Note: the PDK is modified. The flow below ran on IHP SG13G2 with a modified .lib file, in which the cells' delays, pin capacitances and power were randomly rescaled. The results are therefore not those of the original IHP SG13G2. The other PDK files (.lef, .gds, wire RC) are unchanged.

==> src/rtl/neuron_pkg.sv <==
// neuron_pkg: shared types and IEEE-754 constants for the time-multiplexed Izhikevich scheduler
package neuron_pkg;
    typedef enum logic [2:0] {RS, IB, CH, FS, TC, RZ, LTS} dyn_t;
    typedef enum logic [1:0] {IDLE, ISSUE, DRAIN, DONE} state_t;
    typedef struct packed {
        logic [31:0] a;
        logic [31:0] b;
        logic [31:0] c;
        logic [31:0] d;
    } param_set;
    localparam logic [31:0] F_V0   = 32'hc2820000;
    localparam logic [31:0] F_U0   = 32'hc1500000;
    localparam logic [31:0] F_0P02 = 32'h3ca3d70a;
    localparam logic [31:0] F_0P05 = 32'h3d4ccccd;
    localparam logic [31:0] F_0P1  = 32'h3dcccccd;
    localparam logic [31:0] F_0P2  = 32'h3e4ccccd;
    localparam logic [31:0] F_0P25 = 32'h3e800000;
    localparam logic [31:0] F_0P26 = 32'h3e851eb8;
    localparam logic [31:0] F_M65  = 32'hc2820000;
    localparam logic [31:0] F_M55  = 32'hc25c0000;
    localparam logic [31:0] F_M50  = 32'hc2480000;
    localparam logic [31:0] F_2    = 32'h40000000;
    localparam logic [31:0] F_4    = 32'h40800000;
    localparam logic [31:0] F_8    = 32'h41000000;
endpackage

==> src/rtl/neuron_param_rom.sv <==
// neuron_param_rom: combinational map from neuron dynamic type to Izhikevich a/b/c/d
module neuron_param_rom
    import neuron_pkg::*;
(
    input  dyn_t     ntype,
    output param_set p
);
    always_comb begin
        p = '{F_0P02, F_0P2, F_M65, F_8};
        case (ntype)
            IB:      p = '{F_0P02, F_0P2, F_M55, F_4};
            CH:      p = '{F_0P02, F_0P2, F_M50, F_2};
            FS:      p = '{F_0P1, F_0P2, F_M65, F_2};
            TC:      p = '{F_0P02, F_0P25, F_M65, F_0P05};
            RZ:      p = '{F_0P1, F_0P26, F_M65, F_2};
            LTS:     p = '{F_0P02, F_0P25, F_M65, F_2};
            default: ;
        endcase
    end
endmodule

==> src/rtl/neuron_scheduler.sv <==
// neuron_scheduler: issues every neuron once per timestep to a shared datapath and retires results
// NEURON_SPIKE_COUNT_EN adds per-neuron saturating spike counters read through cnt_idx/cnt_out.
module neuron_scheduler
    import neuron_pkg::*;
#(
    parameter int N_NEURONS = 16,
    parameter int DP_LAT = 4,
    localparam int IW = $clog2(N_NEURONS)
) (
    input  logic          clk,
    input  logic          rst,
    input  logic          start,
    output logic          busy,
    output logic          done,
    input  logic          cfg_we,
    input  logic [IW-1:0] cfg_idx,
    input  logic [2:0]    cfg_type,
    input  logic [31:0]   cfg_iext,
    output logic          cfg_drop,
    output logic          dp_valid,
    output logic [IW-1:0] dp_tag,
    output logic [31:0]   dp_v,
    output logic [31:0]   dp_u,
    output logic [31:0]   dp_i,
    output logic [31:0]   dp_a,
    output logic [31:0]   dp_b,
    output logic [31:0]   dp_c,
    output logic [31:0]   dp_d,
    input  logic          dp_rvalid,
    input  logic [IW-1:0] dp_rtag,
    input  logic [31:0]   dp_vn,
    input  logic [31:0]   dp_un,
    input  logic          dp_spike,
    output logic          spike_valid,
    output logic [IW-1:0] spike_idx
`ifdef NEURON_SPIKE_COUNT_EN
    ,
    input  logic [IW-1:0] cnt_idx,
    output logic [15:0]   cnt_out
`endif
);
    localparam int OW = $clog2((DP_LAT > N_NEURONS ? DP_LAT : N_NEURONS) + 1);
    state_t        state, state_n;
    logic [IW-1:0] iss_idx;
    logic [OW-1:0] outst, outst_n;
    logic          issue, ret, last;
    dyn_t          type_mem [N_NEURONS];
    logic [31:0]   iext_mem [N_NEURONS];
    logic [31:0]   v_mem [N_NEURONS];
    logic [31:0]   u_mem [N_NEURONS];
    param_set      ps;
    assign issue   = state == ISSUE;
    assign ret     = dp_rvalid && (state == ISSUE || state == DRAIN);
    assign last    = iss_idx == IW'(N_NEURONS - 1);
    assign outst_n = outst + OW'(issue) - OW'(ret);
    // Drain ends on the cycle the final return retires, so done lands N+DP_LAT+1 after start.
    always_comb begin
        state_n = state == IDLE  ? (start ? ISSUE : IDLE) :
                  state == ISSUE ? (last ? DRAIN : ISSUE) :
                  state == DRAIN ? (outst_n == '0 ? DONE : DRAIN) : IDLE;
        busy    = state == ISSUE || state == DRAIN;
        done    = state == DONE;
    end
    always_ff @(posedge clk or posedge rst) begin
        if (rst) begin
            state       <= IDLE;
            iss_idx     <= '0;
            outst       <= '0;
            cfg_drop    <= 1'b0;
            spike_valid <= 1'b0;
            spike_idx   <= '0;
        end else begin
            state       <= state_n;
            iss_idx     <= issue ? iss_idx + 1'b1 : iss_idx;
            outst       <= outst_n;
            cfg_drop    <= cfg_we && busy;
            spike_valid <= ret && dp_spike;
            if (ret && dp_spike) spike_idx <= dp_rtag;
        end
    end
    always_ff @(posedge clk or posedge rst) begin
        if (rst) begin
            for (int k = 0; k < N_NEURONS; k++) begin
                type_mem[k] <= RS;
                iext_mem[k] <= '0;
                v_mem[k]    <= F_V0;
                u_mem[k]    <= F_U0;
            end
        end else begin
            if (ret) begin
                v_mem[dp_rtag] <= dp_vn;
                u_mem[dp_rtag] <= dp_un;
            end
            if (cfg_we && state == IDLE) begin
                type_mem[cfg_idx] <= cfg_type == 3'd7 ? RS : dyn_t'(cfg_type);
                iext_mem[cfg_idx] <= cfg_iext;
            end
        end
    end
    neuron_param_rom u_rom (.ntype(type_mem[iss_idx]), .p(ps));
    // Issue fields are gated so every datapath output reads zero outside ISSUE.
    always_comb begin
        dp_valid = issue;
        dp_tag   = issue ? iss_idx : '0;
        dp_v     = issue ? v_mem[iss_idx] : '0;
        dp_u     = issue ? u_mem[iss_idx] : '0;
        dp_i     = issue ? iext_mem[iss_idx] : '0;
        dp_a     = issue ? ps.a : '0;
        dp_b     = issue ? ps.b : '0;
        dp_c     = issue ? ps.c : '0;
        dp_d     = issue ? ps.d : '0;
    end
`ifdef NEURON_SPIKE_COUNT_EN
    logic [15:0] spk_cnt [N_NEURONS];
    always_ff @(posedge clk or posedge rst) begin
        if (rst) begin
            for (int k = 0; k < N_NEURONS; k++) spk_cnt[k] <= '0;
        end else if (ret && dp_spike && spk_cnt[dp_rtag] != 16'hffff) begin
            spk_cnt[dp_rtag] <= spk_cnt[dp_rtag] + 1'b1;
        end
    end
    assign cnt_out = spk_cnt[cnt_idx];
`endif
endmodule

==> config.mk <==
export PLATFORM = ihp-sg13g2
export DESIGN_NAME = neuron_scheduler
export DESIGN_NICKNAME = d
export VERILOG_FILES = /design/src/rtl/neuron_pkg.sv /design/src/rtl/neuron_param_rom.sv /design/src/rtl/neuron_scheduler.sv
export SDC_FILE = /design/constraint.sdc
export NUM_CORES = 2
export LEC_CHECK = 0
export ABC_AREA = 1
export BUFFER_PORTS_ARGS = -buffer_cell sg13g2_buf_1
export CAP_MARGIN = 30
export CORE_MARGIN = 20
export CORE_UTILIZATION = 56
export DETAILED_ROUTE_END_ITERATION = 8
export HOLD_SLACK_MARGIN = 0.15
export LIB_FILES = /design/modified/sg13g2_stdcell_typ_1p20V_25C.lib
export MAX_ROUTING_LAYER = Metal4
export PLACE_DENSITY_LB_ADDON = 0.3
export SYNTH_ARGS = -nofsm -noshare
export SYNTH_HDL_FRONTEND = slang
export SYNTH_SLANG_ARGS = --single-unit
==> constraint.sdc <==
create_clock -name clk -period 41.5 [get_ports clk]
set_input_delay 6.225 -clock clk [delete_from_list [all_inputs] [get_ports clk]]
set_output_delay 6.225 -clock clk [all_outputs]
set_load 0.02 [all_outputs]
==> ihp-sg13g2_excerpts/config.mk <==
# From ihp-sg13g2/config.mk (excerpt)
# A value set with ?= is a default, which the design's own settings replace.
export DONT_USE_CELLS += \
sg13g2_lgcp_1 \
sg13g2_sighold \
sg13g2_slgcp_1 \
sg13g2_dfrbp_2
export CORE_MARGIN ?= 17.5
export PLACE_DENSITY ?= 0.65
export MIN_ROUTING_LAYER    ?= Metal2
export MAX_ROUTING_LAYER    ?= Metal5
==> ihp-sg13g2_excerpts/tech.lef <==
# From ihp-sg13g2/lef/sg13g2_tech.lef (excerpt)
LAYER Metal2
  TYPE ROUTING ;
  DIRECTION VERTICAL ;
  PITCH 0.48 ;
  WIDTH 0.20 ;
END Metal2
LAYER Metal3
  TYPE ROUTING ;
  DIRECTION HORIZONTAL ;
  PITCH 0.42 ;
  WIDTH 0.20 ;
END Metal3
LAYER Metal4
  TYPE ROUTING ;
  DIRECTION VERTICAL ;
  PITCH 0.48 ;
  WIDTH 0.20 ;
END Metal4
LAYER Metal5
  TYPE ROUTING ;
  DIRECTION HORIZONTAL ;
  PITCH 0.42 ;
  WIDTH 0.20 ;
END Metal5
# From ihp-sg13g2/lef/sg13g2_stdcell.lef (excerpt)
SITE CoreSite
  CLASS CORE ;
  SIZE 0.48 BY 3.78 ;
END CoreSite
==> ihp-sg13g2_excerpts/setRC.tcl <==
# From ihp-sg13g2/setRC.tcl (excerpt)
# Resistance in kohm and capacitance in pF, per um of wire. Final timing uses extracted values instead.
set_layer_rc -layer Metal2 -resistance 2.53519E-03 -capacitance 1.69121E-04
set_layer_rc -layer Metal3 -resistance 1.54329E-03 -capacitance 1.82832E-04
set_layer_rc -layer Metal4 -resistance 6.31424E-04 -capacitance 1.66454E-04
set_layer_rc -layer Metal5 -resistance 6.84051E-04 -capacitance 8.57431E-05
set_wire_rc -signal -resistance 2.07259E-03 -capacitance 1.73072E-04
set_wire_rc -clock -resistance 2.48603E-03 -capacitance 1.44812E-04
==> ihp-sg13g2_excerpts/modified/cells.lib <==
/* modified .lib: these are not the original PDK's values */
/* An excerpt, not the whole library; the values are the modified ones that the flow read. It holds,
   for a selection of cell families, the type with the most instances after synthesis. It also
   covers part of the worst setup path after layout. Some of that path's arcs have their delay
   table, with only the index points near the path's slews and loads. Further tables are examples,
   with their first few index points only. Other cells, attributes and tables are omitted. */
/* /design/modified/sg13g2_stdcell_typ_1p20V_25C.lib (modified) */
library (sg13g2_stdcell_typ_1p20V_25C) {
  delay_model : table_lookup;
  capacitive_load_unit (1,pf);
  leakage_power_unit : "1pW";
  time_unit : "1ns";
  voltage_unit : "1V";
  input_threshold_pct_fall : 50;
  input_threshold_pct_rise : 50;
  nom_voltage : 1.2;
  output_threshold_pct_fall : 50;
  output_threshold_pct_rise : 50;
  slew_lower_threshold_pct_fall : 20;
  slew_lower_threshold_pct_rise : 20;
  slew_upper_threshold_pct_fall : 80;
  slew_upper_threshold_pct_rise : 80;
  power_lut_template (POWER_7x7ds1) {
    variable_1 : input_transition_time;
    variable_2 : total_output_net_capacitance;
  }
  lu_table_template (TIMING_DELAY_7x7ds1) {
    variable_1 : input_net_transition;
    variable_2 : total_output_net_capacitance;
  }
  power_lut_template (passive_POWER_7x1ds1) {
    variable_1 : input_transition_time;
  }
  cell (sg13g2_a21oi_1) {
    area : 9.072;
    cell_leakage_power : 80.1339;
    pin (Y) {
      direction : "output";
      function : "!((A1*A2)+B1)";
      max_capacitance : 0.3;
      timing () {
        related_pin : "A2";
        timing_sense : negative_unate;
        timing_type : combinational;
        cell_rise (TIMING_DELAY_7x7ds1) {
          index_1 ("0.0186, 0.0966, 0.174, 0.3294");
          index_2 ("0.001, 0.0234, 0.039");
          values ( \
            "0.0510993, 0.173399, 0.257422", \
            "0.0773058, 0.204262, 0.288416", \
            "0.0931265, 0.230153, 0.315117", \
            "0.113795, 0.275798, 0.366258" \
          );
        }
      }
      internal_power () {
        related_pin : "B1";
        rise_power (POWER_7x7ds1) {
          index_1 ("0.0186, 0.0966, 0.174");
          index_2 ("0.001, 0.0234, 0.039");
          values ( \
            "0.00414499, 0.004972, 0.00489571", \
            "0.00403512, 0.00451202, 0.00460079", \
            "0.00431975, 0.00437053, 0.00448051" \
          );
        }
      }
    }
    pin (A1) {
      direction : "input";
      capacitance : 0.00298378;
    }
    pin (A2) {
      direction : "input";
      capacitance : 0.003019;
    }
    pin (B1) {
      direction : "input";
      capacitance : 0.00284951;
    }
  }
  cell (sg13g2_and2_1) {
    area : 9.072;
    cell_leakage_power : 79.8138;
    pin (X) {
      direction : "output";
      function : "(A*B)";
      max_capacitance : 0.3;
      timing () {
        related_pin : "A";
        timing_sense : positive_unate;
        timing_type : combinational;
        cell_rise (TIMING_DELAY_7x7ds1) {
          index_1 ("0.0186, 0.0966");
          index_2 ("0.001, 0.0234");
          values ( \
            "0.0682864, 0.139134", \
            "0.101442, 0.173292" \
          );
        }
      }
    }
    pin (A) {
      direction : "input";
      capacitance : 0.00340703;
    }
    pin (B) {
      direction : "input";
      capacitance : 0.0033984;
    }
  }
  cell (sg13g2_buf_1) {
    area : 7.2576;
    cell_leakage_power : 94.8726;
    pin (X) {
      direction : "output";
      function : "A";
      max_capacitance : 0.3;
      timing () {
        related_pin : "A";
        timing_sense : positive_unate;
        timing_type : combinational;
        cell_rise (TIMING_DELAY_7x7ds1) {
          index_1 ("0.0186, 0.0966, 0.174, 0.3294");
          index_2 ("0.0234, 0.039, 0.0648, 0.108");
          values ( \
            "0.111856, 0.154124, 0.223894, 0.34044", \
            "0.144751, 0.187089, 0.256749, 0.373473", \
            "0.165656, 0.207913, 0.277691, 0.394258", \
            "0.196623, 0.2388, 0.308263, 0.424694" \
          );
        }
      }
    }
    pin (A) {
      direction : "input";
      capacitance : 0.00215022;
    }
  }
  cell (sg13g2_dfrbpq_1) {
    area : 48.9888;
    cell_leakage_power : 403.308;
    pin (Q) {
      direction : "output";
      function : "IQ";
      max_capacitance : 0.3;
      timing () {
        related_pin : "CLK";
        timing_sense : non_unate;
        timing_type : rising_edge;
        cell_rise (TIMING_DELAY_7x7ds1) {
          index_1 ("0.0186, 0.0966, 0.174");
          index_2 ("0.001, 0.0234");
          values ( \
            "0.123486, 0.175029", \
            "0.153168, 0.205165", \
            "0.173446, 0.225348" \
          );
        }
      }
    }
    pin (CLK) {
      direction : "input";
      capacitance : 0.0025758;
      internal_power () {
        rise_power (passive_POWER_7x1ds1) {
          index_1 ("0.0186, 0.0966");
          values ( \
            "0.0130352, 0.0125794" \
          );
        }
      }
    }
    pin (D) {
      direction : "input";
      capacitance : 0.00132025;
    }
    pin (RESET_B) {
      direction : "input";
      capacitance : 0.00473059;
    }
    ff (IQ,IQN) {
      clear : "RESET_B'";
      clocked_on : "CLK";
      next_state : "D";
    }
  }
  cell (sg13g2_inv_1) {
    area : 5.4432;
    cell_leakage_power : 27.0914;
    pin (Y) {
      direction : "output";
      function : "!(A)";
      max_capacitance : 0.3;
      timing () {
        related_pin : "A";
        timing_sense : negative_unate;
        timing_type : combinational;
        cell_rise (TIMING_DELAY_7x7ds1) {
          index_1 ("0.0186, 0.0966, 0.174");
          index_2 ("0.001, 0.0234");
          values ( \
            "0.0176856, 0.0730113", \
            "0.0342567, 0.109546", \
            "0.042535, 0.138486" \
          );
        }
      }
    }
    pin (A) {
      direction : "input";
      capacitance : 0.00318287;
    }
  }
  cell (sg13g2_mux2_1) {
    area : 18.144;
    cell_leakage_power : 147.803;
    pin (X) {
      direction : "output";
      function : "(!S*A0)+(S*A1)";
      max_capacitance : 0.3;
      timing () {
        related_pin : "A0";
        timing_sense : positive_unate;
        timing_type : combinational;
        cell_rise (TIMING_DELAY_7x7ds1) {
          index_1 ("0.0186, 0.0966, 0.174");
          index_2 ("0.001, 0.0234");
          values ( \
            "0.0738744, 0.139909", \
            "0.107082, 0.173428", \
            "0.12968, 0.196861" \
          );
        }
      }
    }
    pin (A0) {
      direction : "input";
      capacitance : 0.0035591;
    }
    pin (A1) {
      direction : "input";
      capacitance : 0.0036923;
    }
    pin (S) {
      direction : "input";
      capacitance : 0.0064644;
    }
  }
  cell (sg13g2_nand3_1) {
    area : 9.072;
    cell_leakage_power : 38.3613;
    pin (Y) {
      direction : "output";
      function : "!(A*B*C)";
      max_capacitance : 0.3;
      timing () {
        related_pin : "A";
        timing_sense : negative_unate;
        timing_type : combinational;
        cell_fall (TIMING_DELAY_7x7ds1) {
          index_1 ("0.0186, 0.0966");
          index_2 ("0.001, 0.0234, 0.039");
          values ( \
            "0.0636979, 0.261352, 0.396294", \
            "0.10066, 0.314767, 0.450477" \
          );
        }
      }
    }
    pin (A) {
      direction : "input";
      capacitance : 0.00365731;
    }
    pin (B) {
      direction : "input";
      capacitance : 0.00382205;
    }
    pin (C) {
      direction : "input";
      capacitance : 0.00378355;
    }
  }
  cell (sg13g2_nor2_1) {
    area : 7.2576;
    cell_leakage_power : 43.9495;
    pin (Y) {
      direction : "output";
      function : "!(A+B)";
      max_capacitance : 0.3;
      timing () {
        related_pin : "A";
        timing_sense : negative_unate;
        timing_type : combinational;
        cell_rise (TIMING_DELAY_7x7ds1) {
          index_1 ("0.0186, 0.0966, 0.174");
          index_2 ("0.001, 0.0234");
          values ( \
            "0.0545323, 0.224792", \
            "0.0852938, 0.265252", \
            "0.102008, 0.300555" \
          );
        }
      }
      internal_power () {
        related_pin : "B";
        rise_power (POWER_7x7ds1) {
          index_1 ("0.0186, 0.0966");
          index_2 ("0.001, 0.0234, 0.039");
          values ( \
            "0.00242614, 0.00287993, 0.00288265", \
            "0.00233554, 0.00260482, 0.0026434" \
          );
        }
      }
    }
    pin (A) {
      direction : "input";
      capacitance : 0.00304068;
    }
    pin (B) {
      direction : "input";
      capacitance : 0.00291906;
    }
  }
  cell (sg13g2_o21ai_1) {
    area : 9.072;
    cell_leakage_power : 67.1192;
    pin (Y) {
      direction : "output";
      function : "!((A1+A2)*B1)";
      max_capacitance : 0.3;
      timing () {
        related_pin : "A1";
        timing_sense : negative_unate;
        timing_type : combinational;
        cell_fall (TIMING_DELAY_7x7ds1) {
          index_1 ("0.0966, 0.174");
          index_2 ("0.001, 0.0234");
          values ( \
            "0.0680873, 0.164196", \
            "0.083594, 0.191857" \
          );
        }
      }
    }
    pin (A1) {
      direction : "input";
      capacitance : 0.00451788;
    }
    pin (A2) {
      direction : "input";
      capacitance : 0.0044764;
    }
    pin (B1) {
      direction : "input";
      capacitance : 0.0043009;
    }
  }
  cell (sg13g2_or3_1) {
    area : 12.7008;
    cell_leakage_power : 75.5923;
    pin (X) {
      direction : "output";
      function : "(A+B+C)";
      max_capacitance : 0.3;
      timing () {
        related_pin : "A";
        timing_sense : positive_unate;
        timing_type : combinational;
        cell_rise (TIMING_DELAY_7x7ds1) {
          index_1 ("0.0186, 0.0966");
          index_2 ("0.001, 0.0234");
          values ( \
            "0.0587463, 0.120299", \
            "0.0959522, 0.157864" \
          );
        }
      }
    }
    pin (A) {
      direction : "input";
      capacitance : 0.00300931;
    }
    pin (B) {
      direction : "input";
      capacitance : 0.00293205;
    }
    pin (C) {
      direction : "input";
      capacitance : 0.00278757;
    }
  }
  cell (sg13g2_tielo) {
    area : 7.2576;
    cell_leakage_power : 34.7088;
    pin (L_LO) {
      direction : "output";
      function : "0";
    }
  }
  cell (sg13g2_xnor2_1) {
    area : 14.5152;
    cell_leakage_power : 118.808;
    pin (Y) {
      direction : "output";
      function : "!(A^B)";
      max_capacitance : 0.3;
      timing () {
        related_pin : "A";
        timing_sense : non_unate;
        timing_type : combinational;
        cell_rise (TIMING_DELAY_7x7ds1) {
          index_1 ("0.0186, 0.0966, 0.174");
          index_2 ("0.001, 0.0234, 0.039");
          values ( \
            "0.0533082, 0.182687, 0.27082", \
            "0.080299, 0.214211, 0.302701", \
            "0.0970663, 0.24144, 0.330694" \
          );
        }
      }
    }
    pin (A) {
      direction : "input";
      capacitance : 0.00713967;
    }
    pin (B) {
      direction : "input";
      capacitance : 0.00646215;
    }
  }
}
The following results are with the modified .lib, not the original.
The excerpt's cells in the synthesized netlist --
Cells by type:
- a21oi_1 | count 2093, total area 18987.7 µm²
- nor2_1 | count 1762, total area 12787.9 µm²
- dfrbpq_1 | count 1601, total area 78431.1 µm²
- o21ai_1 | count 540, total area 4898.9 µm²
- inv_1 | count 410, total area 2231.7 µm²
- buf_1 | count 372, total area 2699.8 µm²
- nand3_1 | count 346, total area 3138.9 µm²
- and2_1 | count 36, total area 326.6 µm²
- mux2_1 | count 12, total area 217.7 µm²
- xnor2_1 | count 10, total area 145.2 µm²
- or3_1 | count 6, total area 76.2 µm²
- tielo | count 1, total area 7.3 µm²
- types not in the excerpt (20) | count 1024, total area 13539.2 µm²
- all cells | count 8213, total area 137488.2 µm²

Worst setup path after layout, arc by arc --
Extracted parasitics: loads include the wires, and delays are computed at the effective capacitance, not at the whole load.
Start of the path: kind register to output, clock arrival at the launching flip-flop 0.4107 ns
Arc by arc:
- dfrbpq_1 | timing arc CLK->Q, edge in and out rise->rise, wire delay to the input 0.0000 ns, input slew 0.0228 ns, load capacitance 0.0067 pF, cell delay 0.1383 ns, output arrival 0.5490 ns
- buf_1 | timing arc A->X, edge in and out rise->rise, wire delay to the input 0.0000 ns, input slew 0.0299 ns, load capacitance 0.0458 pF, cell delay 0.1766 ns, output arrival 0.7256 ns
- buf_1 | timing arc A->X, edge in and out rise->rise, wire delay to the input 0.0011 ns, input slew 0.1855 ns, load capacitance 0.0364 pF, cell delay 0.2030 ns, output arrival 0.9296 ns
- buf_1 | timing arc A->X, edge in and out rise->rise, wire delay to the input 0.0002 ns, input slew 0.1498 ns, load capacitance 0.0309 pF, cell delay 0.1793 ns, output arrival 1.1092 ns
- buf_1 | timing arc A->X, edge in and out rise->rise, wire delay to the input 0.0003 ns, input slew 0.1283 ns, load capacitance 0.0496 pF, cell delay 0.2235 ns, output arrival 1.3330 ns
- buf_1 | timing arc A->X, edge in and out rise->rise, wire delay to the input 0.0013 ns, input slew 0.2004 ns, load capacitance 0.0308 pF, cell delay 0.1906 ns, output arrival 1.5248 ns
- buf_1 | timing arc A->X, edge in and out rise->rise, wire delay to the input 0.0008 ns, input slew 0.1282 ns, load capacitance 0.0534 pF, cell delay 0.2334 ns, output arrival 1.7590 ns
- buf_1 | timing arc A->X, edge in and out rise->rise, wire delay to the input 0.0023 ns, input slew 0.2156 ns, load capacitance 0.0328 pF, cell delay 0.1990 ns, output arrival 1.9604 ns
- buf_1 | timing arc A->X, edge in and out rise->rise, wire delay to the input 0.0009 ns, input slew 0.1361 ns, load capacitance 0.0289 pF, cell delay 0.1702 ns, output arrival 2.1314 ns
- buf_1 | timing arc A->X, edge in and out rise->rise, wire delay to the input 0.0004 ns, input slew 0.1203 ns, load capacitance 0.0433 pF, cell delay 0.2046 ns, output arrival 2.3364 ns
- buf_1 | timing arc A->X, edge in and out rise->rise, wire delay to the input 0.0010 ns, input slew 0.1760 ns, load capacitance 0.0384 pF, cell delay 0.2061 ns, output arrival 2.5435 ns
- buf_1 | timing arc A->X, edge in and out rise->rise, wire delay to the input 0.0004 ns, input slew 0.1575 ns, load capacitance 0.0320 pF, cell delay 0.1844 ns, output arrival 2.7284 ns
- buf_1 | timing arc A->X, edge in and out rise->rise, wire delay to the input 0.0002 ns, input slew 0.1326 ns, load capacitance 0.0293 pF, cell delay 0.1702 ns, output arrival 2.8988 ns
- o21ai_1 | timing arc A1->Y, edge in and out rise->fall, wire delay to the input 0.0006 ns, input slew 0.1219 ns, load capacitance 0.0048 pF, cell delay 0.0899 ns, output arrival 2.9893 ns
- o21ai_1 | timing arc A2->Y, edge in and out fall->rise, wire delay to the input 0.0000 ns, input slew 0.0702 ns, load capacitance 0.0050 pF, cell delay 0.0991 ns, output arrival 3.0884 ns
- nand3_1 | timing arc A->Y, edge in and out rise->fall, wire delay to the input 0.0000 ns, input slew 0.0832 ns, load capacitance 0.0052 pF, cell delay 0.1342 ns, output arrival 3.2226 ns
- a21oi_1 | timing arc A2->Y, edge in and out fall->rise, wire delay to the input 0.0000 ns, input slew 0.1361 ns, load capacitance 0.0156 pF, cell delay 0.1716 ns, output arrival 3.3942 ns
- buf_1 | timing arc A->X, edge in and out rise->rise, wire delay to the input 0.0005 ns, input slew 0.1580 ns, load capacitance 0.0256 pF, cell delay 0.1671 ns, output arrival 3.5618 ns
End of the path: arrival 3.5622 ns, required time 35.2750 ns, slack 31.7128 ns

The following results are with the modified .lib, not the original.
==> impl_metrics.py <==
metrics = {
    "clock_tree": {
        "postCtsSetupBuffers": 0,
        "clk_pin_slew_ns": 0.02,
        "cts_tree": "built",
        "ctsResizeCount": 0,
        "clkSinkCount": 1601,
        "cts_inserted_buffers": 250,
        "postCtsHoldBufs": 0,
        "clockBufferDepth": 4,
        "htreeDepth": 5,
        "cts-root-buf": "buf_16",
        "clk_latency_ns": 0.42,
    },
    "floorplanning": {
        "rows": 130,
        "io_pins": 350,
        "die_w_um": 536,
        "start_util": 0.565,
        "taps": 0,
        "dieHeight_um": 536,
        "die-area_mm2": 0.287,
        "coreArea_mm2": 0.243,
    },
    "critical_path": {
        "r2r-start": "state[0]",
        "critical_path.startpoint": "iss_idx[0]",
        "start_kind": "flop",
        "crit_fanout": 8,
        "ff2ff_path_depth": 13,
        "cp.required_ns": 35.27,
        "critPathKind": "flop to output pin",
        "cp.arrival_ns": 3.56,
        "cp-end-kind": "output pin",
    },
    "routing": {
        "drt_wl_total_um": 312000,
        "drc": 0,
        "drt_iter0_markers": 3839,
        "ant_nets": 0,
        "routed-via-count": 64900,
        "post_drt_wl_per_cell_um": 33.6,
        "viasPerCell": 7.00,
        "drt_pass1_iterations": 5,
    },
    "grt": {
        "grt_pass1_wl_um": 473000,
        "overflow": 0,
        "grt_pass1_vias": 64400,
        "grt_util_all_layers": 0.187,
        "antenna_found_initial": 1,
        "grt_max_degree": 17,
    },
    "power_and_ir_drop": {
        "comb_power_share": 0.253,
        "leakage_nw": 4350,
        "switching_power_w": 0.00186,
        "clockPowerShare": 0.238,
        "p_per_area_mw_per_mm2": 51.4,
        "internal_power_w": 0.00589,
        "switching_share": 0.240,
        "seqPwrFrac": 0.509,
        "max-vdd-ir-drop_mv": 0.877,
    },
    "synthesis": {
        "avgSynthCellArea_um2": 16.7,
        "synth_top_area_frac": 0.570,
        "synthCells": 8213,
        "synthTopCellsByCount": "a21oi_1 (2093), nor2_1 (1762), dfrbpq_1 (1601)",
        "synth_top_cell_by_area": "dfrbpq_1",
        "ys_top_cells_by_area": "dfrbpq_1 (57%), a21oi_1 (14%), nor2_1 (9.3%), o21ai_1 (3.6%), buf_4 (2.6%)",
        "synth.most_common_cell": "a21oi_1",
        "synth_seq_area_share": 0.570,
        "ys.flop_type": "dfrbpq_1",
        "synth_area_mm2": 0.137,
        "synth.distinct_cells": 32,
        "ys_ff_latch": 1601,
        "yosysWarningCount": 1,
    },
    "sta": {
        "relSlewSlack": 0.678,
        "worst-slew-pin-transition_ns": 0.807,
        "fin_setup_tns_ns": 0,
        "fin_crit_ns": 9.79,
        "drv_slew": 0,
        "setup_viol": 0,
        "fmax_mhz": 102,
        "hold_violations": 0,
        "rsz0062_at_grt": "false",
        "skew_ns": 0.0165,
        "fin_crit_sh": 0.236,
        "drv_fanout": 1,
    },
    "finish": {
        "area_growth_pct": 9.75,
        "drive_gt1_frac": 0.0304,
        "final_nets": 9375,
        "fin_area_mm2": 0.151,
    },
    "hold_path": {
        "hold_path_depth": 2,
        "hp-start": "u_mem[348]",
        "hold_path.class": "flop to flop",
    },
    "run_status": {
        "status": "complete, but fails checks",
        "violations": "fanout limit",
    },
    "place": {
        "placed_area_mm2": 0.139,
        "hpwlAfterDp_um": 232000,
        "io_buffers": 297,
        "gp_congestion": 0.662,
    },
    "run": {
        "drv_cap": 0,
    },
}
==> metal layers <==
metal,track usage,vias to the layer above,routed length (µm)
Metal5,-,-,0
Metal4,0.00372,0,15200
Metal3,0.224,2258,144000
Metal2,0.323,31600,153000
Metal1,-,31000,-
==> per-stage QoR <==
step	total power, W	std cells	hold WS [ns]	worst slack [ns]	util
floorplan	0.00559	8264	0.246	14.40	-
global placement	0.00582	9010	0.260	32.26	0.572
detailed placement	0.00589	9010	0.261	32.19	0.572
CTS	0.00773	9271	0.271	31.64	0.620
global route	0.00804	9272	0.278	31.31	0.620
finish	0.00776	9274	0.269	31.71	0.621
==> area by class of cell <==
| type | count | area, µm² |
|---|---|---|
| Clock buffer | 261 | 11800 |
| Tie cell | 52 | 377 |
| Antenna cell | 3 | 16.3 |
| Fill cell | 12000 | 92300 |
| Sequential cell | 1601 | 78400 |
| Multi-Input combinational cell | 5282 | 46000 |
| Timing Repair Buffer | 1660 | 12000 |
| Inverter | 415 | 2270 |
==> cell usage in the layout, fill, tap and decap left out, types with 6 or more instances in the layout <==
cell      netlist  routed
nand2b_1       32      32
nand2_1        96      96
dfrbpq_1     1601    1601
a22oi_1       139     139
o21ai_1       540     540
nand3_1       346     346
tielo           1      52
a221oi_1      148     148
buf_1         372    1660
buf_16          1     260
nand4_1        16      16
and2_1         36      36
nor3_2          6       6
xnor2_1        10      10
mux2_1         12      12
a21oi_1      2093    2093
nor3_1          9       9
nor4_1         10      10
or3_1           6       6
inv_1         410     410
nor2_1       1762    1762
==> cell families after synthesis <==
group,synth area share
mux,0.00158
other cells,0.0000528
simple gates,0.130
flops,0.570
buf+inv,0.0953
xor+xnor,0.00137
compound gates,0.201
==> sequential cells by signal, indices dropped and copies added (netlist names) <==
name / flops
spike_idx: 4
cfg_drop: 1
type_mem: 48
iss_idx: 4
spike_valid: 1
u_mem: 512
outst: 5
v_mem: 512
state: 2
iext_mem: 512
==> power by group through the flow <==
| stage | clock network [W] | logic, W | registers (W) |
|---|---|---|---|
| 2_1_floorplan | 0 | 0.00147 | 0.00412 |
| 3_3_place_gp | 0 | 0.00189 | 0.00394 |
| 3_5_place_dp | 0 | 0.00193 | 0.00395 |
| 4_1_cts | 0.00184 | 0.00195 | 0.00394 |
| 5_1_grt | 0.00189 | 0.00215 | 0.00399 |
| 6_report | 0.00185 | 0.00196 | 0.00395 |
==> path summary, 6_finish.rpt <==
| path | endpoint | slack, ns |
|---|---|---|
| max | dp_u[11] | 31.71 |
| min | u_mem[348] | 0.27 |
| max reg2reg | v_mem[384] | 38.48 |
| min reg2reg | u_mem[348] | 0.27 |
| max in group asynchronous | u_mem[297] | 33.21 |
| min in group asynchronous | v_mem[335] | 6.07 |
==> critical path: stages, from the launching register on <==
cell      delay, ns
dfrbpq_1       0.14
buf_1          0.18
buf_1          0.20
buf_1          0.18
buf_1          0.22
buf_1          0.19
buf_1          0.23
buf_1          0.20
buf_1          0.17
buf_1          0.20
buf_1          0.21
buf_1          0.18
buf_1          0.17
o21ai_1        0.09
o21ai_1        0.10
nand3_1        0.13
a21oi_1        0.17
buf_1          0.17
(Power assumes the default switching activity.)
